This design was run with modified .lib files in place of the original ASAP7 PDK's. Gate delays, capacitances and power were changed (see the excerpt below), so these are not the results of the original ASAP7. The PDK's .lef, .gds and wire RC files are unchanged.

[config.mk]
export PLATFORM = asap7
export DESIGN_NAME = rr_grant_index_arbiter
export DESIGN_NICKNAME = d
export VERILOG_FILES = /design/src/rtl/rr_grant_index_arbiter.sv
export SDC_FILE = /design/constraint.sdc
export NUM_CORES = 1
export LEC_CHECK = 0
export BC_NLDM_LIB_FILES = /design/modified/asap7sc7p5t_AO_RVT_FF_nldm_211120.lib /design/modified/asap7sc7p5t_INVBUF_RVT_FF_nldm_220122.lib /design/modified/asap7sc7p5t_OA_RVT_FF_nldm_211120.lib /design/modified/asap7sc7p5t_SIMPLE_RVT_FF_nldm_211120.lib /design/modified/asap7sc7p5t_SEQ_RVT_FF_nldm_220123.lib
export BUFFER_PORTS_ARGS = -buffer_cell BUFx3_ASAP7_75t_R
export CORE_UTILIZATION = 30
export CORNER = BC
export DETAILED_ROUTE_END_ITERATION = 8
export GPL_TIMING_DRIVEN = 0
export PLACE_DENSITY = 0.48
export SETUP_SLACK_MARGIN = 20.0
export SLEW_MARGIN = 20
export SYNTH_ARGS = -nofsm -noshare
export SYNTH_HDL_FRONTEND = slang
export SYNTH_SLANG_ARGS = --single-unit
[constraint.sdc]
# times in ps, capacitances in fF
create_clock -name clk -period 320 [get_ports clk]
set_clock_uncertainty 15 [all_clocks]
set_input_delay 0 -clock clk [delete_from_list [all_inputs] [get_ports clk]]
set_output_delay 0 -clock clk [all_outputs]
set_load 5 [all_outputs]
[src/rtl/rr_grant_index_arbiter.sv]
// rtl/rr_grant_index_arbiter.sv - round-robin arbiter emitting a registered binary grant index with valid/ready
// Optional feature macro: RR_ARB_GRANT_LOCK_EN (adds lock input to repeat the current winner)
module rr_grant_index_arbiter #(
    parameter int NUM_REQ   = 4,
    parameter int IDX_WIDTH = $clog2(NUM_REQ)
) (
    input  logic                 clk,
    input  logic                 rst_n,
    input  logic [NUM_REQ-1:0]   req,
`ifdef RR_ARB_GRANT_LOCK_EN
    input  logic                 lock,
`endif
    input  logic                 gnt_ready,
    output logic                 gnt_valid,
    output logic [IDX_WIDTH-1:0] gnt_idx
);

    typedef enum logic {IDLE, GRANT} state_t;

    state_t                 state;
    logic [IDX_WIDTH-1:0]   ptr;
    logic [IDX_WIDTH-1:0]   adv_ptr;
    logic [IDX_WIDTH-1:0]   base;
    logic [IDX_WIDTH-1:0]   sel;
    logic                   hold;
    logic [2*NUM_REQ-1:0]   dbl;
    logic [NUM_REQ-1:0]     rot;
    logic                   found;
    int                     pos;

    always_comb begin
`ifdef RR_ARB_GRANT_LOCK_EN
        hold = lock && req[gnt_idx];
`else
        hold = 1'b0;
`endif
    end

    // Pointer the handshake would commit; selection in GRANT already uses it
    // so back-to-back grants honour the rotated priority.
    always_comb begin
        if (hold) begin
            adv_ptr = gnt_idx;
        end else if (gnt_idx == IDX_WIDTH'(NUM_REQ - 1)) begin
            adv_ptr = '0;
        end else begin
            adv_ptr = gnt_idx + IDX_WIDTH'(1);
        end
        base = (state == GRANT) ? adv_ptr : ptr;
    end

    always_comb begin
        dbl   = {req, req} >> base;
        rot   = dbl[NUM_REQ-1:0];
        sel   = '0;
        found = 1'b0;
        pos   = 0;
        for (int k = 0; k < NUM_REQ; k++) begin
            if (!found && rot[k]) begin
                found = 1'b1;
                pos   = int'(base) + k;
                if (pos >= NUM_REQ) begin
                    pos = pos - NUM_REQ;
                end
                sel = IDX_WIDTH'(pos);
            end
        end
    end

    always_ff @(posedge clk or negedge rst_n) begin
        if (!rst_n) begin
            state     <= IDLE;
            ptr       <= '0;
            gnt_idx   <= '0;
            gnt_valid <= 1'b0;
        end else if (state == IDLE) begin
            if (|req) begin
                gnt_idx   <= sel;
                gnt_valid <= 1'b1;
                state     <= GRANT;
            end
        end else begin
            if (gnt_ready) begin
                ptr <= adv_ptr;
                if (|req) begin
                    gnt_idx <= sel;
                end else begin
                    gnt_valid <= 1'b0;
                    state     <= IDLE;
                end
            end
        end
    end

endmodule

[asap7_excerpts/config.mk]
# From asap7/config.mk (excerpt)
# A value set with ?= is a default, which the design's own settings replace.
export DONT_USE_CELLS          = *x1p*_ASAP7* *xp*_ASAP7*
export DONT_USE_CELLS          += SDF* ICG*
export IO_PLACER_H             ?= M4
export IO_PLACER_V             ?= M5
export PLACE_DENSITY ?= 0.60
export MIN_ROUTING_LAYER       ?= M2
export MIN_CLK_ROUTING_LAYER   ?= M4
export MAX_ROUTING_LAYER       ?= M7
[asap7_excerpts/tech.lef]
# From asap7/lef/asap7_tech_1x_201209.lef (excerpt)
LAYER M2
  TYPE ROUTING ;
  DIRECTION HORIZONTAL ;
  WIDTH 0.018 ;
  PITCH 0.045 0.036 ;
END M2
LAYER M3
  TYPE ROUTING ;
  DIRECTION VERTICAL ;
  PITCH 0.036 ;
  WIDTH 0.018 ;
END M3
LAYER M4
  TYPE ROUTING ;
  DIRECTION HORIZONTAL ;
  PITCH 0.048 ;
  WIDTH 0.024 ;
END M4
LAYER M5
  TYPE ROUTING ;
  DIRECTION VERTICAL ;
  PITCH 0.048 ;
  WIDTH 0.024 ;
END M5
LAYER M6
  TYPE ROUTING ;
  DIRECTION HORIZONTAL ;
  PITCH 0.064 ;
  WIDTH 0.032 ;
END M6
LAYER M7
  TYPE ROUTING ;
  DIRECTION VERTICAL ;
  PITCH 0.064 ;
  WIDTH 0.032 ;
  TYPE ROUTING ;
  DIRECTION VERTICAL ;
END M7
# From asap7/lef/asap7sc7p5t_28_R_1x_220121a.lef (excerpt)
SITE asap7sc7p5t
  CLASS CORE ;
  SIZE 0.054 BY 0.270 ;
END asap7sc7p5t
[asap7_excerpts/setRC.tcl]
# From asap7/setRC.tcl (excerpt)
# Resistance in kohm and capacitance in fF, per um of wire. Final timing uses extracted values instead.
set_layer_rc -layer M2 -resistance 4.62311E-02 -capacitance 1.84542E-01
set_layer_rc -layer M3 -resistance 3.63251E-02 -capacitance 1.53955E-01
set_layer_rc -layer M4 -resistance 2.03083E-02 -capacitance 1.89434E-01
set_layer_rc -layer M5 -resistance 1.93005E-02 -capacitance 1.71593E-01
set_layer_rc -layer M6 -resistance 1.18619E-02 -capacitance 1.76146E-01
set_layer_rc -layer M7 -resistance 1.25311E-02 -capacitance 1.47030E-01
set_wire_rc -signal -resistance 3.23151E-02 -capacitance 1.73323E-01
set_wire_rc -clock -resistance 5.13971E-02 -capacitance 1.44549E-01
[asap7_excerpts/modified/cells.lib]
/* Modified .lib (not the original ASAP7 values) */
/* Excerpt of the modified library that the flow read. It holds, for a selection of cell families,
   the type with the most total area after synthesis of run 1. It also covers part of the worst
   setup path after layout of run 1. Delay tables are given for some arcs of that path, cut to the
   rows and columns near its slews and loads. The other tables are samples, cut to their first index
   points. Units and nominal conditions, the same in each file, are given once. Everything else is
   left out. */
/* /design/modified/asap7sc7p5t_AO_RVT_FF_nldm_211120.lib (modified) */
library (asap7sc7p5t_AO_RVT_FF_nldm_211120) {
  delay_model : table_lookup;
  capacitive_load_unit (1,ff);
  leakage_power_unit : "1pW";
  time_unit : "1ps";
  voltage_unit : "1V";
  nom_voltage : 0.77;
  lu_table_template (delay_template_7x7_x1) {
    variable_1 : input_net_transition;
    variable_2 : total_output_net_capacitance;
  }
  power_lut_template (power_template_7x7_x1) {
    variable_1 : input_transition_time;
    variable_2 : total_output_net_capacitance;
  }
  cell (AO21x1_ASAP7_75t_R) {
    area : 0.08748;
    leakage_power () {
      value : 45.1083;
    }
    pin (Y) {
      direction : output;
      function : "(A1 * A2) + (B)";
      internal_power () {
        related_pin : "B";
        when : "(!A1 * !A2)";
        rise_power (power_template_7x7_x1) {
          index_1 ("5, 10, 20");
          index_2 ("0.72, 1.44, 2.88");
          values ( \
            "0.14823, 0.155203, 0.161251", \
            "0.141113, 0.146851, 0.15311", \
            "0.136945, 0.142147, 0.148757" \
          );
        }
      }
    }
    pin (A1) {
      direction : input;
      capacitance : 0.502206;
      rise_capacitance : 0.502206;
      fall_capacitance : 0.495394;
    }
    pin (A2) {
      direction : input;
      capacitance : 0.51368;
      rise_capacitance : 0.51368;
      fall_capacitance : 0.513541;
    }
    pin (B) {
      direction : input;
      capacitance : 0.513915;
      rise_capacitance : 0.507723;
      fall_capacitance : 0.513915;
    }
  }
  cell (AOI21x1_ASAP7_75t_R) {
    area : 0.11664;
    pin (Y) {
      direction : output;
      function : "(!A1 * !B) + (!A2 * !B)";
      timing () {
        related_pin : "A2";
        timing_sense : negative_unate;
        timing_type : combinational;
        cell_rise (delay_template_7x7_x1) {
          index_1 ("5, 10");
          index_2 ("0.36, 0.72, 1.44");
          values ( \
            "8.00904, 9.1669, 11.4199", \
            "9.39632, 10.6183, 12.902" \
          );
        }
      }
    }
    pin (A1) {
      direction : input;
      capacitance : 1.00423;
      rise_capacitance : 0.990857;
      fall_capacitance : 1.00423;
    }
    pin (A2) {
      direction : input;
      capacitance : 0.882714;
      rise_capacitance : 0.88196;
      fall_capacitance : 0.882714;
    }
    pin (B) {
      direction : input;
      capacitance : 1.00571;
      rise_capacitance : 1.00571;
      fall_capacitance : 1.0037;
    }
  }
}
/* /design/modified/asap7sc7p5t_INVBUF_RVT_FF_nldm_220122.lib (modified) */
library (asap7sc7p5t_INVBUF_RVT_FF_nldm_211120) {
  lu_table_template (delay_template_7x7_x1) {
    variable_1 : input_net_transition;
    variable_2 : total_output_net_capacitance;
  }
  cell (BUFx2_ASAP7_75t_R) {
    area : 0.0729;
    pin (Y) {
      direction : output;
      function : "A";
      timing () {
        related_pin : "A";
        timing_sense : positive_unate;
        timing_type : combinational;
        cell_fall (delay_template_7x7_x1) {
          index_1 ("5, 10, 20");
          index_2 ("1.44, 2.88");
          values ( \
            "16.2081, 18.8827", \
            "18.1899, 20.8666", \
            "21.9719, 24.6591" \
          );
        }
      }
    }
    pin (A) {
      direction : input;
      capacitance : 0.582812;
      rise_capacitance : 0.582812;
      fall_capacitance : 0.582473;
    }
  }
  cell (BUFx6f_ASAP7_75t_R) {
    area : 0.1458;
    leakage_power () {
      value : 253.102;
    }
    pin (Y) {
      direction : output;
      function : "A";
    }
    pin (A) {
      direction : input;
      capacitance : 1.34649;
      rise_capacitance : 1.34649;
      fall_capacitance : 1.34292;
    }
  }
  cell (INVx1_ASAP7_75t_R) {
    area : 0.04374;
    leakage_power () {
      value : 21.2005;
    }
    pin (Y) {
      direction : output;
      function : "!A";
    }
    pin (A) {
      direction : input;
      capacitance : 0.670042;
      rise_capacitance : 0.670004;
      fall_capacitance : 0.670042;
    }
  }
  cell (INVx8_ASAP7_75t_R) {
    area : 0.1458;
    pin (Y) {
      direction : output;
      function : "!A";
      timing () {
        related_pin : "A";
        timing_sense : negative_unate;
        timing_type : combinational;
        cell_fall (delay_template_7x7_x1) {
          index_1 ("10, 20");
          index_2 ("5.76, 11.52, 23.04");
          values ( \
            "9.2436, 12.5658, 17.9105", \
            "11.5018, 15.8166, 22.5102" \
          );
        }
      }
    }
    pin (A) {
      direction : input;
      capacitance : 5.01896;
      rise_capacitance : 5.01896;
      fall_capacitance : 5.01565;
    }
  }
}
/* /design/modified/asap7sc7p5t_OA_RVT_FF_nldm_211120.lib (modified) */
library (asap7sc7p5t_OA_RVT_FF_nldm_211120) {
  lu_table_template (delay_template_7x7_x1) {
    variable_1 : input_net_transition;
    variable_2 : total_output_net_capacitance;
  }
  cell (OA211x2_ASAP7_75t_R) {
    area : 0.11664;
    pin (Y) {
      direction : output;
      function : "(A1 * B * C) + (A2 * B * C)";
      timing () {
        related_pin : "A2";
        timing_sense : positive_unate;
        timing_type : combinational;
        cell_fall (delay_template_7x7_x1) {
          index_1 ("5, 10");
          index_2 ("1.44, 2.88");
          values ( \
            "20.9262, 23.5556", \
            "22.1441, 24.763" \
          );
        }
      }
    }
    pin (A1) {
      direction : input;
      capacitance : 0.487049;
      rise_capacitance : 0.482975;
      fall_capacitance : 0.487049;
    }
    pin (A2) {
      direction : input;
      capacitance : 0.513377;
      rise_capacitance : 0.51306;
      fall_capacitance : 0.513377;
    }
    pin (B) {
      direction : input;
      capacitance : 0.393315;
      rise_capacitance : 0.393315;
      fall_capacitance : 0.387262;
    }
    pin (C) {
      direction : input;
      capacitance : 0.402535;
      rise_capacitance : 0.402535;
      fall_capacitance : 0.395228;
    }
  }
  cell (OA21x2_ASAP7_75t_R) {
    area : 0.10206;
    leakage_power () {
      value : 73.4037;
    }
    pin (Y) {
      direction : output;
      function : "(A1 * B) + (A2 * B)";
    }
    pin (A1) {
      direction : input;
      capacitance : 0.556521;
      rise_capacitance : 0.549108;
      fall_capacitance : 0.556521;
    }
    pin (A2) {
      direction : input;
      capacitance : 0.583641;
      rise_capacitance : 0.583641;
      fall_capacitance : 0.583579;
    }
    pin (B) {
      direction : input;
      capacitance : 0.572689;
      rise_capacitance : 0.572689;
      fall_capacitance : 0.566327;
    }
  }
}
/* /design/modified/asap7sc7p5t_SIMPLE_RVT_FF_nldm_211120.lib (modified) */
library (asap7sc7p5t_SIMPLE_RVT_FF_nldm_250407) {
  lu_table_template (delay_template_7x7) {
    variable_1 : input_net_transition;
    variable_2 : total_output_net_capacitance;
  }
  power_lut_template (power_template_7x7) {
    variable_1 : input_transition_time;
    variable_2 : total_output_net_capacitance;
  }
  cell (AND2x4_ASAP7_75t_R) {
    area : 0.1458;
    pin (Y) {
      direction : output;
      function : "(A * B)";
      timing () {
        related_pin : "A";
        timing_sense : positive_unate;
        timing_type : combinational;
        cell_fall (delay_template_7x7) {
          index_1 ("10, 20");
          index_2 ("2.88, 5.76");
          values ( \
            "16.7689, 19.1121", \
            "20.2374, 22.5787" \
          );
        }
      }
    }
    pin (A) {
      direction : input;
      capacitance : 1.16214;
      rise_capacitance : 1.16214;
      fall_capacitance : 1.13885;
    }
    pin (B) {
      direction : input;
      capacitance : 1.11992;
      rise_capacitance : 1.11793;
      fall_capacitance : 1.11992;
    }
  }
  cell (AND3x1_ASAP7_75t_R) {
    area : 0.08748;
    cell_leakage_power : 51.5858;
    leakage_power () {
      value : 51.5858;
    }
    pin (Y) {
      direction : output;
      function : "(A * B * C)";
    }
    pin (A) {
      direction : input;
      capacitance : 0.672922;
      rise_capacitance : 0.671995;
      fall_capacitance : 0.672922;
    }
    pin (B) {
      direction : input;
      capacitance : 0.63082;
      rise_capacitance : 0.63082;
      fall_capacitance : 0.619314;
    }
    pin (C) {
      direction : input;
      capacitance : 0.66478;
      rise_capacitance : 0.66478;
      fall_capacitance : 0.652482;
    }
  }
  cell (NAND2x1_ASAP7_75t_R) {
    area : 0.08748;
    cell_leakage_power : 63.5298;
    leakage_power () {
      value : 63.5298;
    }
    pin (Y) {
      direction : output;
      function : "(!A) + (!B)";
      timing () {
        related_pin : "A";
        timing_sense : negative_unate;
        timing_type : combinational;
        cell_rise (delay_template_7x7) {
          index_1 ("5, 10, 20");
          index_2 ("0.72, 1.44, 2.88");
          values ( \
            "8.91818, 11.2208, 15.6967", \
            "10.8031, 13.1194, 17.6258", \
            "14.1384, 16.8945, 21.5786" \
          );
        }
      }
      internal_power () {
        related_pin : "B";
        rise_power (power_template_7x7) {
          index_1 ("5, 10, 20");
          index_2 ("0.72, 1.44, 2.88");
          values ( \
            "0.404028, 0.441733, 0.476232", \
            "0.368497, 0.40121, 0.43926", \
            "0.355936, 0.375506, 0.401761" \
          );
        }
      }
    }
    pin (A) {
      direction : input;
      capacitance : 1.04661;
      rise_capacitance : 1.04661;
      fall_capacitance : 1.01395;
    }
    pin (B) {
      direction : input;
      capacitance : 1.04813;
      rise_capacitance : 1.04657;
      fall_capacitance : 1.04813;
    }
  }
  cell (NOR2x1_ASAP7_75t_R) {
    area : 0.08748;
    cell_leakage_power : 44.038;
    leakage_power () {
      value : 44.038;
    }
    pin (Y) {
      direction : output;
      function : "(!A * !B)";
      timing () {
        related_pin : "A";
        timing_sense : negative_unate;
        timing_type : combinational;
        cell_rise (delay_template_7x7) {
          index_1 ("5, 10, 20");
          index_2 ("0.72, 1.44, 2.88");
          values ( \
            "5.4229, 6.93272, 9.88574", \
            "6.39697, 7.95498, 10.9228", \
            "7.65188, 9.50947, 12.8072" \
          );
        }
      }
    }
    pin (A) {
      direction : input;
      capacitance : 1.10033;
      rise_capacitance : 1.06328;
      fall_capacitance : 1.10033;
    }
    pin (B) {
      direction : input;
      capacitance : 1.11523;
      rise_capacitance : 1.11523;
      fall_capacitance : 1.11325;
    }
  }
  cell (OR4x1_ASAP7_75t_R) {
    area : 0.10206;
    cell_leakage_power : 49.1689;
    leakage_power () {
      value : 49.1689;
    }
    pin (Y) {
      direction : output;
      function : "(A) + (B) + (C) + (D)";
      timing () {
        related_pin : "D";
        timing_sense : positive_unate;
        timing_type : combinational;
        cell_fall (delay_template_7x7) {
          index_1 ("5, 10, 20");
          index_2 ("0.72, 1.44");
          values ( \
            "38.2161, 42.5327", \
            "39.4086, 43.722", \
            "41.6679, 45.9931" \
          );
        }
      }
    }
    pin (A) {
      direction : input;
      capacitance : 0.676638;
      rise_capacitance : 0.676638;
      fall_capacitance : 0.675041;
    }
    pin (B) {
      direction : input;
      capacitance : 0.632054;
      rise_capacitance : 0.620208;
      fall_capacitance : 0.632054;
    }
    pin (C) {
      direction : input;
      capacitance : 0.630704;
      rise_capacitance : 0.617656;
      fall_capacitance : 0.630704;
    }
    pin (D) {
      direction : input;
      capacitance : 0.649356;
      rise_capacitance : 0.63517;
      fall_capacitance : 0.649356;
    }
  }
  cell (TIEHIx1_ASAP7_75t_R) {
    area : 0.04374;
    cell_leakage_power : 0.752416;
    leakage_power () {
      value : 0.752416;
    }
    pin (H) {
      direction : output;
      function : "1";
    }
  }
  cell (XOR2x2_ASAP7_75t_R) {
    area : 0.16038;
    cell_leakage_power : 184.532;
    leakage_power () {
      value : 184.532;
    }
    pin (Y) {
      direction : output;
      function : "(A * !B) + (!A * B)";
      timing () {
        related_pin : "A";
        timing_sense : non_unate;
        timing_type : combinational;
        cell_rise (delay_template_7x7) {
          index_1 ("5, 10");
          index_2 ("1.44, 2.88");
          values ( \
            "23.4709, 26.0977", \
            "24.9618, 27.5928" \
          );
        }
      }
    }
    pin (A) {
      direction : input;
      capacitance : 0.756828;
      rise_capacitance : 0.698226;
      fall_capacitance : 0.756828;
    }
    pin (B) {
      direction : input;
      capacitance : 0.822122;
      rise_capacitance : 0.822122;
      fall_capacitance : 0.817152;
    }
  }
}
/* /design/modified/asap7sc7p5t_SEQ_RVT_FF_nldm_220123.lib (modified) */
library (asap7sc7p5t_SEQ_RVT_FF_nldm_220123) {
  lu_table_template (delay_template_7x7) {
    variable_1 : input_net_transition;
    variable_2 : total_output_net_capacitance;
  }
  power_lut_template (passive_power_template_7x1) {
    variable_1 : input_transition_time;
  }
  cell (DFFASRHQNx1_ASAP7_75t_R) {
    area : 0.37908;
    leakage_power () {
      value : 162.07;
    }
    pin (QN) {
      direction : output;
      function : "IQN";
      timing () {
        related_pin : "CLK";
        timing_sense : non_unate;
        timing_type : rising_edge;
        cell_rise (delay_template_7x7) {
          index_1 ("10, 20");
          index_2 ("0.72, 1.44, 2.88");
          values ( \
            "38.0744, 41.581, 47.3551", \
            "40.7551, 44.2621, 50.0357" \
          );
        }
      }
    }
    pin (CLK) {
      direction : input;
      capacitance : 0.483026;
      rise_capacitance : 0.483026;
      fall_capacitance : 0.48284;
      internal_power () {
        when : "(!D * !RESETN * !SETN * !QN)";
        rise_power (passive_power_template_7x1) {
          index_1 ("5, 10, 20");
          values ( \
            "0.34119, 0.336253, 0.331471" \
          );
        }
      }
    }
    pin (D) {
      direction : input;
      capacitance : 0.598492;
      rise_capacitance : 0.598492;
      fall_capacitance : 0.595691;
    }
    pin (RESETN) {
      direction : input;
      capacitance : 0.770793;
      rise_capacitance : 0.770793;
      fall_capacitance : 0.768291;
    }
    pin (SETN) {
      direction : input;
      capacitance : 1.11788;
      rise_capacitance : 1.11563;
      fall_capacitance : 1.11788;
    }
    ff (IQN,IQNN) {
      clear : "!SETN";
      clocked_on : "CLK";
      next_state : "!D";
      preset : "!RESETN";
    }
  }
}
The following results are with the modified .lib, not the original.
# Word level (Yosys, flattened, before mapping)
# Index checks and enable logic that the tools add are counted.
[word_totals] regBits=6 out_inout_bits=3 input_bits=7 elab_cells=53
[classes] n_reduce_logical=10 n_eq_ne=3 n_addsub=8 n_shift=1 muxes=23 order_cmp=4
[ops] op="two-way mux 2 bit" n=13
[ops] op="two-way mux 1 bit" n=10
[ops] op=">= comparator 3 bit, second input constant" n=3
[ops] op=">> shifter 8 x 2 -> 4 bit" n=1
[ops] op="subtractor 2 x 1 -> 2 bit, second input constant" n=4
[ops] op="adder 2 x 2 -> 3 bit, second input constant" n=2
[ops] op="inequality test 2 bit, second input constant" n=2
[ops] op="OR reduction 4 bit" n=1
[ops] op="adder 2 x 1 -> 3 bit, second input constant" n=1
[ops] op=">= comparator 2 x 3 -> 1 bit, second input constant" n=1
[ops] op="logical AND 1 bit" n=3
[ops] op="logical NOT 1 bit" n=3
[ops] op="AND reduction 3 bit" n=1
[ops] op="adder 2 x 1 -> 2 bit, second input constant" n=1
[ops] op="== test 2 bit, second input constant" n=1
[ops] op="AND reduction 2 bit" n=1
[ops] op="nonzero test 2 bit" n=1

# Longest topological paths before layout
# Gate-level depths: netlist of run 1.
[logic_depth] depth_word=17 ltp_mapped=7 mapped_depth_nobuf=6

# Least setup slack after synthesis of run 1
# OpenSTA, ideal clock, no wires.
[synth_timing] path_kind="reg2reg" from="reg state" to="reg gnt_idx[1]" period_less_slack_ps=209.0 path_slack_ps=111.0 t_arrival_ps=178.8 required_ps=289.9 stages_incl_launch_ff=8 path_buffers=1 setup_ps=15.1 cell_sequence="DFFASRHQNx1 > BUFx6f > INVx8 > AND2x4 > OR4x1 > OA211x2 > OA211x2 > AOI21x1"
[synth_between] elab_chain_cells=15 elab_cells_between_ends=34 classes_between="add/sub: 7; order compare: 4; eq/ne: 1; shift: 1; mux: 15; reduce/logical: 6"
[synth_lines] element="start: declaration" line_no="20" text="state_t state;"
[synth_lines] element="start signal: assignment" line_no="72" text="state <= IDLE;"
[synth_lines] element="start signal: assignment" line_no="80" text="state <= GRANT;"
[synth_lines] element="start signal: assignment" line_no="89" text="state <= IDLE;"
[synth_lines] element="parallel branches: the longest is 15 deep, another holds adder 2 x 1 -> 3 bit"
[synth_lines] element="end signal: assignment" line_no="78" text="gnt_idx <= sel;"
[synth_lines] element="end signal: assignment" line_no="86" text="gnt_idx <= sel;"
[synth_lines] element="end: declaration" line_no="15" text="output logic [IDX_WIDTH-1:0] gnt_idx"
# Parallel ways; which one is timed is not known. The select of a mux whose other input is x is not followed.
# A chain may end at the register's enable or synchronous reset.

# Final worst setup path of run 1
# Ends and elaborated chain as after synthesis.

# The excerpt's cells in the synthesized netlist of run 1
[synth_cell_usage] cell_type="DFFASRHQNx1" n=6 area_um2=2.274
[synth_cell_usage] cell_type="AO21x1" n=7 area_um2=0.612
[synth_cell_usage] cell_type="NAND2x1" n=7 area_um2=0.612
[synth_cell_usage] cell_type="OA21x2" n=5 area_um2=0.510
[synth_cell_usage] cell_type="INVx1" n=8 area_um2=0.350
[synth_cell_usage] cell_type="OR4x1" n=3 area_um2=0.306
[synth_cell_usage] cell_type="AND3x1" n=3 area_um2=0.262
[synth_cell_usage] cell_type="OA211x2" n=2 area_um2=0.233
[synth_cell_usage] cell_type="XOR2x2" n=1 area_um2=0.160
[synth_cell_usage] cell_type="AND2x4" n=1 area_um2=0.146
[synth_cell_usage] cell_type="BUFx6f" n=1 area_um2=0.146
[synth_cell_usage] cell_type="INVx8" n=1 area_um2=0.146
[synth_cell_usage] cell_type="AOI21x1" n=1 area_um2=0.117
[synth_cell_usage] cell_type="NOR2x1" n=1 area_um2=0.087
[synth_cell_usage] cell_type="TIEHIx1" n=1 area_um2=0.044
[synth_cell_usage] cell_type="types not in the excerpt (6)" n=9 area_um2=1.035
[synth_cell_usage] cell_type="total" n=57 area_um2=7.042

# Worst setup path after layout of run 1, arc by arc
# With extracted wires. A load is pins plus wire; the timer also models wire resistance, so a delay can differ from the table's value at that load.
[layout_launch] path_kind="reg2reg" launch_clk_at_ps=31.3
[layout_path_arcs] cell_type="DFFASRHQNx1" arc="CLK to QN" edge_in_out="rise to rise" input_wire_delay_ps=0.0 in_slew_ps=10.1 output_load_fF=1.42 cell_delay_ps=41.4 out_arrival_ps=72.8
[layout_path_arcs] cell_type="BUFx6f" arc="A to Y" edge_in_out="rise to rise" input_wire_delay_ps=0.1 in_slew_ps=18.0 output_load_fF=10.75 cell_delay_ps=22.1 out_arrival_ps=95.0
[layout_path_arcs] cell_type="INVx8" arc="A to Y" edge_in_out="rise to fall" input_wire_delay_ps=1.7 in_slew_ps=19.3 output_load_fF=5.26 cell_delay_ps=10.9 out_arrival_ps=107.5
[layout_path_arcs] cell_type="AND2x4" arc="A to Y" edge_in_out="fall to fall" input_wire_delay_ps=0.4 in_slew_ps=12.7 output_load_fF=2.21 cell_delay_ps=17.1 out_arrival_ps=125.1
[layout_path_arcs] cell_type="OR4x1" arc="D to Y" edge_in_out="fall to fall" input_wire_delay_ps=0.2 in_slew_ps=7.7 output_load_fF=0.47 cell_delay_ps=37.3 out_arrival_ps=162.6
[layout_path_arcs] cell_type="OA211x2" arc="B to Y" edge_in_out="fall to fall" input_wire_delay_ps=0.0 in_slew_ps=12.6 output_load_fF=0.70 cell_delay_ps=24.9 out_arrival_ps=187.6
[layout_path_arcs] cell_type="OA211x2" arc="A2 to Y" edge_in_out="fall to fall" input_wire_delay_ps=0.1 in_slew_ps=8.7 output_load_fF=0.65 cell_delay_ps=20.4 out_arrival_ps=208.0
[layout_path_arcs] cell_type="BUFx2" arc="A to Y" edge_in_out="fall to fall" input_wire_delay_ps=0.0 in_slew_ps=8.6 output_load_fF=0.98 cell_delay_ps=16.8 out_arrival_ps=224.8
[layout_path_arcs] cell_type="AOI21x1" arc="A2 to Y" edge_in_out="fall to rise" input_wire_delay_ps=0.1 in_slew_ps=7.0 output_load_fF=0.66 cell_delay_ps=9.6 out_arrival_ps=234.5
[layout_path_end] t_arrival_ps=234.5 required_ps=322.9 path_slack_ps=88.4

The following results are with the modified .lib, not the original.
==> metrics.md, run 1 <==
| Metric | Value |
|---|---|
| Run status | finished, final reports clean |
| Pwr dens | 21900 nW/um^2 |
| DRT antenna net count | 0 |
| Maximum vdd drop | 4880 uV |
| Ports | 10 |
| Min Tclk post-route | 232 ps |
| Number of global-route vias before repair | 593 |
| Largest cells by area after synthesis | DFFASRHQNx1 (32%), AO21x1 (8.7%), NAND2x1 (8.7%), OA21x2 (7.2%), INVx1 (5.0%) |
| Chip height | 6.84 um |
| CTS root buf | BUFx2 |
| Initial Util | 31.9% |
| Setup CP Type | reg -> reg |
| Slowest stage delay, CP | 41 ps |
| Synthesized netlist cell count | 57 |
| DR iter-0 viols | 6 |
| Fillers | 137 |
| Die span in x | 6.84 um |
| CP arrival | 235 ps |
| CP required | 323 ps |
| Port Buffers | 9 |
| Worst-Skew Late Latency | 32 ps |
| Final wirelength | 135 um |
| Nets@finish | 94 |
| Worst hold path depth | 5 |
| Leakage | 4.44 nW |
| Crit end category | flop |
| CTS tree | done |
| RSZ-0062 raised after global routing | no |
| Fraction of layout cells with a size suffix above 1 | 42.4% |
| Die ar. | 46.8 sq um |
| WP buf/inv | 3 |
| Detailed Place HPWL | 106 um |
| Seq/Total Area, Yosys | 32.3% |
| CORE AREA | 22.1 sq um |
| Yosys warns | 1 |
| # clock sinks | 6 |
| Final setup vio count | 0 |
| CTS Buf Count | 3 |
| Fin. max-slew vios | 0 |
| Rel. slew slack | 86.8% |
| Drt pass-1 iters | 2 |
| Max Cap Viol | 0 |
| Crit-path cells | BUFx6f -> INVx8 -> AND2x4 -> OR4x1 -> OA211x2 -> OA211x2 -> BUFx2 -> AOI21x1 |
| DR vias/cell | 5.03 |
| Syn-to-layout area delta | 42.9% |
| HP Start | req[3] |
| Fmax | 4320 MHz |
| Yosys reg bits | 6 |
| Num rows | 17 |
| Yosys cell types | 21 |
| Crit start category | flop |
| Final period utilization | 72.4% |
| Worst slew pin tran | 42.1 ps |
| Post-synthesis cell area | 7.04 sq um |
| Most frequent CP cell | OA211x2 |
| R2r worst-path depth | 8 |
| CP delay by family, top | compound AO/OA/AOI/OAI gates |
| Setup TNS | 0 ps |
| Worst Path Max Fanout | 7 |
| # Post-CTS Setup Buffers | 0 |
| Commonest non-fill, non-tap cell in the layout | BUFx2 |
| Routability cong. | 0.472 |
| CTS Buffer Depth | 2 |
| # DRC | 0 |
| Min-delay worst type | in -> reg |
| FF-to-FF Start | state |
| Worst Hold Endpoint | gnt_idx[1] |
| Slowest CP cell | DFFASRHQNx1 |
| GRT Total Usage | 3.79% |
| Fin. Hold Viols | 0 |
| Reg-to-reg slack, setup | 88 ps |
| # diodes | 0 |
| Syn avg cell area | 0.124 sq um |
| Leading area contributor after synthesis | DFFASRHQNx1 |
| First-pass GRT wire length | 239 um |
| Worst-case hold slack | 4.40 ps |
| Register clock-pin slew on the reported worst setup and hold paths | 11 ps |
| Total grt overflow | 0 |
| End of the worst register-to-register path | gnt_idx[1] |
| CTS H-Tree Depth | 1 |
| Routed WL per cell | 1.13 um |
| Most frequent cells in the layout | BUFx2 (14), BUFx3 (9), INVx1 (8) |
| Synth top area share | 32.3% |
| Largest net degree at the start of global routing | 8 |
| Vias | 599 |
## cell type report
| cell class | count | area [sq um] | area share [%] |
|---|---|---|---|
| Tie cell | 6 | 0.262 | 2.61 |
| Clock buffer | 3 | 0.219 | 2.17 |
| Multi-Input combinational cell | 40 | 4.08 | 40.6 |
| Sequential cell | 6 | 2.27 | 22.6 |
| Buffer | 1 | 0.146 | 1.45 |
| Tap cell | 34 | 0.991 | 9.86 |
| Inverter | 9 | 0.496 | 4.93 |
| Timing Repair Buffer | 20 | 1.59 | 15.8 |
## cell families after synthesis
group | synth area share [%]
other | 0.621
buffers and inverters | 9.11
AO/OA/AOI/OAI | 31.9
AND/OR/NAND/NOR | 23.8
flip-flops | 32.3
XOR/XNOR | 2.28
## worst max path at each step
stage                from    endpoint  cells past startpoint
global route        state  gnt_idx[1]                      8
CTS                 state  gnt_idx[1]                      8
floorplan           state  gnt_idx[1]                      7
finish              state  gnt_idx[1]                      8
global placement    state  gnt_idx[1]                      7
detailed placement  state  gnt_idx[1]                      7
## state kept, by name, indices dropped and copies added, names as in the netlist
register	count
gnt_idx	2
gnt_valid	1
ptr	2
state	1
## Yosys cell counts
| cell | count |
|---|---|
| AO22x1 | 1 |
| TIEHIx1 | 1 |
| AND2x4 | 1 |
| INVx1 | 8 |
| OA211x2 | 2 |
| INVx8 | 1 |
| OR3x1 | 1 |
| OR4x1 | 3 |
| AND2x2 | 2 |
| AOI21x1 | 1 |
| BUFx6f | 1 |
| OAI21x1 | 2 |
| DFFASRHQNx1 | 6 |
| OA21x2 | 5 |
| XOR2x2 | 1 |
| AND3x1 | 3 |
| NOR2x1 | 1 |
| AO21x1 | 7 |
| AOI22x1 | 2 |
| NAND2x1 | 7 |
| AO32x1 | 1 |
## per-stage QoR
step	std cells	setup WS, ps	util, %	total power (W)	instance area (sq um)
2_1_floorplan	62	111	-	0.000157	7.26
3_3_place_gp	105	105	41.0	0.000184	9.04
3_5_place_dp	105	106	41.0	0.000184	9.04
4_1_cts	119	88.4	45.6	0.000221	10.1
5_1_grt	119	84.3	45.6	0.000227	10.1
6_report	119	88.4	45.6	0.000220	10.1
## tightest hold or removal path: stages
cell,delay (ps)
BUFx3,16
OAI21x1,9
OA211x2,15
BUFx2,15
AOI21x1,7
## repair_timing
action,in CTS,in global routing
hold buffers,11,0
resized for setup,0,0
hold endpoints to repair,12,0
## routing by layer
metal	GRT usage, %	routed length, um	vias to the layer above
M1	-	-	248
M2	8.13	59	321
M3	7.07	63	19
M4	0.257	1	11
M5	3.15	10	0
M6	0	0	0
M7	0	0	-
## power by group
group / total (W) / internal [W] / switching (W) / leakage [nW]
Combinational: 0.000138 / 0.0000848 / 0.0000527 / 3.70
Sequential: 0.0000544 / 0.0000441 / 0.0000103 / 0.615
Clock: 0.0000282 / 0.0000191 / 0.00000905 / 0.127
Total: 0.000220 / 0.000148 / 0.0000720 / 4.44
Power figures use the tool's default switching activity.
==> run 2, diff against run 1 <==
ABC_AREA = 1   (was unset)
clock period = 205 ps   (was 320 ps; I/O delays follow)
The following results are with the modified .lib, not the original.
==> run 2 against run 1 <==
The run now ends with setup timing unresolved. Final cell count rose by 34%. Via count is 23% higher. Non-clock buffer count did not move. Register-to-register slack worse by 99 ps. Clock power increased by 60%. Utilization down 4.9 points.
==> metrics.md, run 2 <==
| Metric | Value |
|---|---|
| Drt pass-1 iters | 2 (unchanged) |
| Fillers | 208 (was 137) |
| Yosys cell types | 24 (was 21) |
| Most frequent CP cell | NOR2x2 (was OA211x2) |
| Fraction of layout cells with a size suffix above 1 | 41.4% (was 42.4%) |
| FF-to-FF Start | state (unchanged) |
| Fin. Hold Viols | 0 (unchanged) |
| Final wirelength | 172 um (was 135 um) |
| CTS tree | done (unchanged) |
| Storage cell area | 2.27 sq um (unchanged) |
| CTS H-Tree Depth | 1 (unchanged) |
| Critical Path Stages | 12 (was 8) |
| DR iter-0 viols | 1 (was 6) |
| Worst-case hold slack | 1.36 ps (was 4.40 ps) |
| Total grt overflow | 0 (unchanged) |
| Primary FF master, synth | DFFASRHQNx1 (unchanged) |
| Non-Filler Instances | 160 (was 119) |
| Leading area contributor after synthesis | DFFASRHQNx1 (unchanged) |
| Rel. slew slack | 84.6% (was 86.8%) |
| Failing checks | setup timing |
| Ys async rst share | 100% (unchanged) |
| Worst setup endpoint | gnt_idx[1] (unchanged) |
| DRT antenna net count | 0 (unchanged) |
| GRT Total Usage | 3.52% (was 3.79%) |
| CORE AREA | 36.2 sq um (was 22.1 sq um) |
| Register clock-pin slew on the reported worst setup and hold paths | 11 ps (about the same) |
| Slowest CP cell | DFFASRHQNx1 (unchanged) |
| Chip height | 8.18 um (was 6.84 um) |
| Maximum vdd drop | 7640 uV (was 4880 uV) |
| End of the worst register-to-register path | gnt_idx[1] (unchanged) |
| Synthesized netlist cell count | 88 (was 57) |
| Crit-path cells | BUFx12 -> INVx8 -> NOR2x2 -> NOR2x2 -> NOR2x1 -> NOR2x1 -> NOR2x1 -> NOR2x2 -> NAND2x2 -> NOR3x1 -> NOR3x1 -> NOR2x2 (was BUFx6f -> INVx8 -> AND2x4 -> OR4x1 -> OA211x2 -> OA211x2 -> BUFx2 -> AOI21x1) |
| Crit end category | flop (unchanged) |
| Area after DPL | 13.7 sq um (was 9.04 sq um) |
| Worst Path Max Fanout | 8 (was 7) |
| Largest regs | gnt_idx: 2 flops, ptr: 2 flops (unchanged) |
| Fin. max-slew vios | 0 (unchanged) |
| Worst-Skew Late Latency | 32 ps (about the same) |
| Placed insts | 146 (was 105) |
| Port Buffers | 9 (unchanged) |
| CTS root buf | BUFx2 (unchanged) |
| Fmax | 4630 MHz (was 4320 MHz) |
| Setup crit start | state (unchanged) |
| RSZ-0062 raised after global routing | yes (was no) |
| Initial Util | 31.6% (was 31.9%) |
| Final WS setup | -10.8 ps (was 88.4 ps) |
| Min Tclk post-route | 216 ps (was 232 ps) |
| WP buf/inv | 2 (was 3) |
| Number of global-route vias before repair | 717 (was 593) |
| Crit start category | flop (unchanged) |
| Slowest stage delay, CP | 41 ps (about the same) |
| Final core utilization | 40.7% (was 45.6%) |
| # diodes | 0 (unchanged) |
| CP required | 209 ps (was 323 ps) |
| CP delay by family, top | simple AND/OR/NAND/NOR gates (was compound AO/OA/AOI/OAI gates) |
| Num rows | 22 (was 17) |
| CTS Buffer Depth | 2 (unchanged) |
| Synth top area share | 19.9% (was 32.3%) |
| Ports | 10 (unchanged) |
| Die ar. | 66.8 sq um (was 46.8 sq um) |
| CTS Buf Count | 3 (unchanged) |
| Final setup vio count | 2 (was 0) |
| Largest net degree at the start of global routing | 10 (was 8) |
| Yosys reg bits | 6 (unchanged) |
| Min-delay worst type | in -> reg (unchanged) |
| Run status | finished, violations left (was finished, final reports clean) |
| Fin area | 14.8 sq um (was 10.1 sq um) |
| Max Cap Viol | 0 (unchanged) |
| Top-count cell post-synth | NOR2x1 (was INVx1) |
| Reg-to-reg slack, setup | -11 ps (was 88 ps) |
| R2r worst-path depth | 12 (was 8) |
| Vias | 735 (was 599) |
| Detailed Place HPWL | 152 um (was 106 um) |
| Leakage | 7.24 nW (was 4.44 nW) |
| Nets@finish | 125 (was 94) |
| Seq/Total Area, Yosys | 19.9% (was 32.3%) |
| Most frequent cells in the layout | NOR2x1 (20), NOR3x1 (13), BUFx3 (12) (was BUFx2 (14), BUFx3 (9), INVx1 (8)) |
| # DRC | 0 (unchanged) |
| Die span in x | 8.18 um (was 6.84 um) |
| Syn-to-layout area delta | 29.0% (was 42.9%) |
| Final period utilization | 105% (was 72.4%) |
| Multi-input gate area | 8.11 sq um (was 4.08 sq um) |
| Pwr dens | 48600 nW/um^2 (was 21900 nW/um^2) |
| Yosys warns | 1 (unchanged) |
| First-pass GRT wire length | 304 um (was 239 um) |
| Routability cong. | 0.457 (was 0.472) |
| CP arrival | 220 ps (was 235 ps) |
| Setup CP Type | reg -> reg (unchanged) |
| Largest cells by area after synthesis | DFFASRHQNx1 (20%), NOR3x1 (18%), NOR2x1 (15%), NOR2x2 (10%), OAI21x1 (5.1%) (was DFFASRHQNx1 (32%), AO21x1 (8.7%), NAND2x1 (8.7%), OA21x2 (7.2%), INVx1 (5.0%)) |
| # clock sinks | 6 (unchanged) |
| Routed WL per cell | 1.08 um (was 1.13 um) |
| Worst slew pin tran | 49.1 ps (was 42.1 ps) |
| Syn avg cell area | 0.130 sq um (was 0.124 sq um) |
| Post-synthesis cell area | 11.4 sq um (was 7.04 sq um) |
| DR vias/cell | 4.59 (was 5.03) |
| Synth top cells by count | NOR2x1 (20), NOR3x1 (13), INVx1 (9) (was INVx1 (8), AO21x1 (7), NAND2x1 (7)) |
| Commonest non-fill, non-tap cell in the layout | NOR2x1 (was BUFx2) |
[run 2: stage by stage]
| stage | setup slack, ps | power, W | setup TNS [ps] |
|---|---|---|---|
| 5_1_grt | -19.6 | 0.000747 | -34.6 |
| 2_1_floorplan | -5.53 | 0.000599 | -7.30 |
| 4_1_cts | -11.1 | 0.000707 | -18.8 |
| 3_5_place_dp | -9.50 | 0.000657 | -15.3 |
| 6_report | -10.8 | 0.000717 | -17.7 |
| 3_3_place_gp | -8.72 | 0.000655 | -14.1 |
[run 2: power by group]
part	internal, W	total (W)	switching, W
combinational	0.000262	0.000584	0.000322
clock	0.0000299	0.0000450	0.0000151
sequential	0.0000682	0.0000887	0.0000205
total	0.000360	0.000717	0.000357
[run 2: layout make-up]
cell class	instances	share of cell area [%]
Multi-Input combinational cell	67	54.9
Sequential cell	6	15.4
Timing Repair Buffer	20	11.1
Tap cell	44	8.69
Inverter	13	5.13
Tie cell	6	1.78
Buffer	1	1.58
Clock buffer	3	1.48
[run 2: worst register-to-register path: cells and delay by family (launching register included)]
kind / cells / stage delay (ps)
buffers and inverters: 2 / 43
AND/OR/NAND/NOR: 10 / 104
flip-flops: 1 / 41
[run 2: routing by layer]
metal,vias to the layer above,wire (um),track usage [%]
M5,0,6,1.43
M1,328,-,-
M2,386,77,7.96
M6,0,0,0
M7,-,0,0
M4,5,6,0.991
M3,16,80,6.81
[run 2: kinds of logic after synthesis]
family          count (synthesis)  share of synthesized area, %
xor+xnor                        2                          2.80
other cells                     1                         0.382
compound gates                 13                          12.5
buf+inv                        14                          8.92
flops                           6                          19.9
simple gates                   52                          55.5
[run 2: what timing repair did]
item | CTS | global route
cloned | 0 | 0
hold buffers | 8 | 0
setup buffers | 0 | 3
pin swaps | 0 | 2
endpoints found under the setup margin | 2 | 2
gates resized for setup | 1 | 0
endpoints found under the hold margin | 12 | 0
[run 2: how the worst min path moves through the flow]
stage / start / slack, ps / cells after the start / to
CTS: req[1] / 1 / 8 / gnt_idx[0]
floorplan: rst_n / -32 / 0 / gnt_idx[0]
detailed placement: rst_n / -12 / 1 / gnt_idx[0]
global placement: rst_n / -12 / 1 / gnt_idx[1]
finish: req[1] / 1 / 8 / gnt_idx[0]
global route: req[1] / 5 / 8 / gnt_idx[0]
==> run 3, diff against run 2 <==
BUFFER_PORTS_ARGS = -buffer_cell BUFx2_ASAP7_75t_R   (was -buffer_cell BUFx3_ASAP7_75t_R)
TNS_END_PERCENT = 1   (was unset)
The following results are with the modified .lib, not the original.
==> run 3 against run 2 <==
Utilization fell by 1.4 points. Flip-flop and latch count did not move. The run still ends with setup timing unresolved. Fmax rose by 0.33%. First-iteration DRC count fell by 100%.
==> metrics.md, run 3 (synthesis results as in run 2) <==
| Metric | Value |
|---|---|
| Placed insts | 146 (unchanged) |
| DRT antenna net count | 0 (unchanged) |
| Fin. Hold Viols | 0 (unchanged) |
| Final WS setup | -10.1 ps (was -10.8 ps) |
| Routed WL per cell | 1.08 um (about the same) |
| Int Pwr | 0.000337 W (was 0.000360 W) |
| Initial Util | 31.6% (unchanged) |
| Total grt overflow | 0 (unchanged) |
| Crit end category | flop (unchanged) |
| CP arrival | 219 ps (was 220 ps) |
| Min Tclk post-route | 215 ps (was 216 ps) |
| CTS Buffer Depth | 2 (unchanged) |
| Drt pass-1 iters | 1 (was 2) |
| GRT Total Usage | 3.50% (was 3.52%) |
| Worst Path Max Fanout | 9 (was 8) |
| FF-to-FF Start | state (unchanged) |
| Worst-Skew Late Latency | 32 ps (about the same) |
| Commonest non-fill, non-tap cell in the layout | NOR2x1 (unchanged) |
| CP delay by family, top | simple AND/OR/NAND/NOR gates (unchanged) |
| # Post-CTS Setup Buffers | 0 (unchanged) |
| Port Buffers | 9 (unchanged) |
| CTS tree | done (unchanged) |
| Maximum vdd drop | 8610 uV (was 7640 uV) |
| Syn-to-layout area delta | 24.6% (was 29.0%) |
| Setup TNS | -17.2 ps (was -17.7 ps) |
| Crit start category | flop (unchanged) |
| Final setup vio count | 2 (unchanged) |
| Detailed Place HPWL | 146 um (was 152 um) |
| Largest regs | gnt_idx: 2 flops, ptr: 2 flops (unchanged) |
| Worst hold path depth | 4 (was 8) |
| # DRC | 0 (unchanged) |
| R2r worst-path depth | 12 (unchanged) |
| Reg-to-reg slack, setup | -10 ps (was -11 ps) |
| Final wirelength | 167 um (was 172 um) |
| Comb pwr share | 80.8% (was 81.4%) |
| Worst-case hold slack | 0.731 ps (was 1.36 ps) |
| First-pass GRT wire length | 311 um (was 304 um) |
| Rel. slew slack | 84.1% (was 84.6%) |
| CORE AREA | 36.2 sq um (unchanged) |
| Die span in x | 8.18 um (unchanged) |
| Num rows | 22 (unchanged) |
| DR iter-0 viols | 0 (was 1) |
| Slowest stage delay, CP | 47 ps (was 41 ps) |
| Min-delay worst type | in -> reg (unchanged) |
| Reg power frac | 12.8% (was 12.4%) |
| Pwr dens | 48400 nW/um^2 (was 48600 nW/um^2) |
| # clock sinks | 6 (unchanged) |
| Most frequent cells in the layout | NOR2x1 (20), BUFx2 (18), NOR3x1 (13) (was NOR2x1 (20), NOR3x1 (13), BUFx3 (12)) |
| Die ar. | 66.8 sq um (unchanged) |
| Slowest CP cell | DFFASRHQNx1 (unchanged) |
| Net switching power | 0.000353 W (was 0.000357 W) |
| # diodes | 0 (unchanged) |
| Worst slew pin tran | 50.8 ps (was 49.1 ps) |
| Fraction of layout cells with a size suffix above 1 | 38.7% (was 41.4%) |
| Setup crit start | state (unchanged) |
| Clock Power Share | 6.5% (was 6.3%) |
| Final period utilization | 105% (about the same) |
| CTS root buf | BUFx2 (unchanged) |
| Fmax | 4650 MHz (was 4630 MHz) |
| Routability cong. | 0.457 (about the same) |
| RSZ-0062 raised after global routing | yes (unchanged) |
| Ports | 10 (unchanged) |
| Register clock-pin slew on the reported worst setup and hold paths | 11 ps (about the same) |
| CTS H-Tree Depth | 1 (unchanged) |
| Leakage | 6.79 nW (was 7.24 nW) |
| Max Cap Viol | 0 (unchanged) |
| Non-Filler Instances | 155 (was 160) |
| Largest net degree at the start of global routing | 10 (unchanged) |
| Fillers | 205 (was 208) |
| Setup CP Type | reg -> reg (unchanged) |
| Pre-CTS setup slack | -10.3 ps (was -9.50 ps) |
| Final core utilization | 39.3% (was 40.7%) |
| Failing checks | setup timing (unchanged) |
| CP required | 209 ps (about the same) |
| DR vias/cell | 4.79 (was 4.59) |
| Run status | finished, violations left (unchanged) |
| Worst Hold Endpoint | ptr[0] (was gnt_idx[0]) |
| Fin. max-slew vios | 0 (unchanged) |
| End of the worst register-to-register path | gnt_idx[1] (unchanged) |
| Post-CTS resize count | 0 (was 1) |
| Nets@finish | 120 (was 125) |
| Crit-path cells | BUFx12f -> INVx8 -> NOR2x2 -> NOR2x2 -> NOR2x1 -> NOR2x1 -> NOR2x1 -> NOR2x2 -> AOI21x1 -> NOR2x1 -> NOR3x1 -> NOR2x2 (was BUFx12 -> INVx8 -> NOR2x2 -> NOR2x2 -> NOR2x1 -> NOR2x1 -> NOR2x1 -> NOR2x2 -> NAND2x2 -> NOR3x1 -> NOR3x1 -> NOR2x2) |
| Number of global-route vias before repair | 772 (was 717) |
| Vias | 742 (was 735) |
| WP buf/inv | 2 (unchanged) |
| CTS Buf Count | 3 (unchanged) |
| Switching Fraction | 51.2% (was 49.8%) |
| Chip height | 8.18 um (unchanged) |
| HP Start | gnt_ready (was req[1]) |
run 3: cell types whose count changed in the layout (fill, tap and decap cells not counted):
cell	before	now
BUFx12	1	0
BUFx12f	0	1
BUFx2	11	18
BUFx3	12	0
run 3: layout make-up:
| class | count | area, sq um | share of cell area (%) |
|---|---|---|---|
| repair buffers | 15 | 1.09 | 7.67 |
| tie cells | 6 | 0.262 | 1.84 |
| well taps | 44 | 1.28 | 9.00 |
| inverters | 13 | 0.758 | 5.32 |
| flip-flops and latches | 6 | 2.27 | 16.0 |
| plain buffers | 1 | 0.262 | 1.84 |
| clock buffers | 3 | 0.219 | 1.53 |
| multi-input cells | 67 | 8.11 | 56.9 |
run 3: tightest hold or removal path: cells and delay by family:
family | cells | cell delay (ps)
buffers and inverters | 2 | 28
and+or+nand+nor | 1 | 13
AOI/OAI and AO/OA | 1 | 18
run 3: worst max path at each step:
stage | depth (start not counted) | end
3_3_place_gp | 12 | gnt_idx[1]
3_5_place_dp | 12 | gnt_idx[1]
4_1_cts | 12 | gnt_idx[1]
6_report | 12 | gnt_idx[1]
5_1_grt | 12 | gnt_idx[1]
2_1_floorplan | 11 | gnt_idx[1]
run 3: stage by stage:
stage	area (sq um)	total power [W]
floorplan	11.7	0.000599
global placement	13.6	0.000648
detailed placement	13.6	0.000648
CTS	14.3	0.000697
global route	14.3	0.000718
finish	14.3	0.000691
run 3: what timing repair did:
action	in CTS	in global routing
hold buffers	6	0
setup endpoints to repair	2	2
endpoints found under the hold margin	12	0
run 3: power by group through the flow:
stage	combinational, W	sequential (W)	clock (W)
after floorplan	0.000512	0.0000873	0
final	0.000558	0.0000883	0.0000446
after detailed placement	0.000559	0.0000897	0
after CTS	0.000563	0.0000887	0.0000451
after global routing	0.000582	0.0000895	0.0000464
after global placement	0.000558	0.0000897	0
run 3: per-layer routing:
| metal | wire (um) | GRT usage, % | vias up |
|---|---|---|---|
| M7 | 0 | 0 | - |
| M6 | 0 | 0 | 0 |
| M5 | 5 | 1.36 | 0 |
| M4 | 7 | 1.11 | 5 |
| M3 | 81 | 6.52 | 16 |
| M2 | 74 | 8.14 | 403 |
| M1 | - | - | 318 |
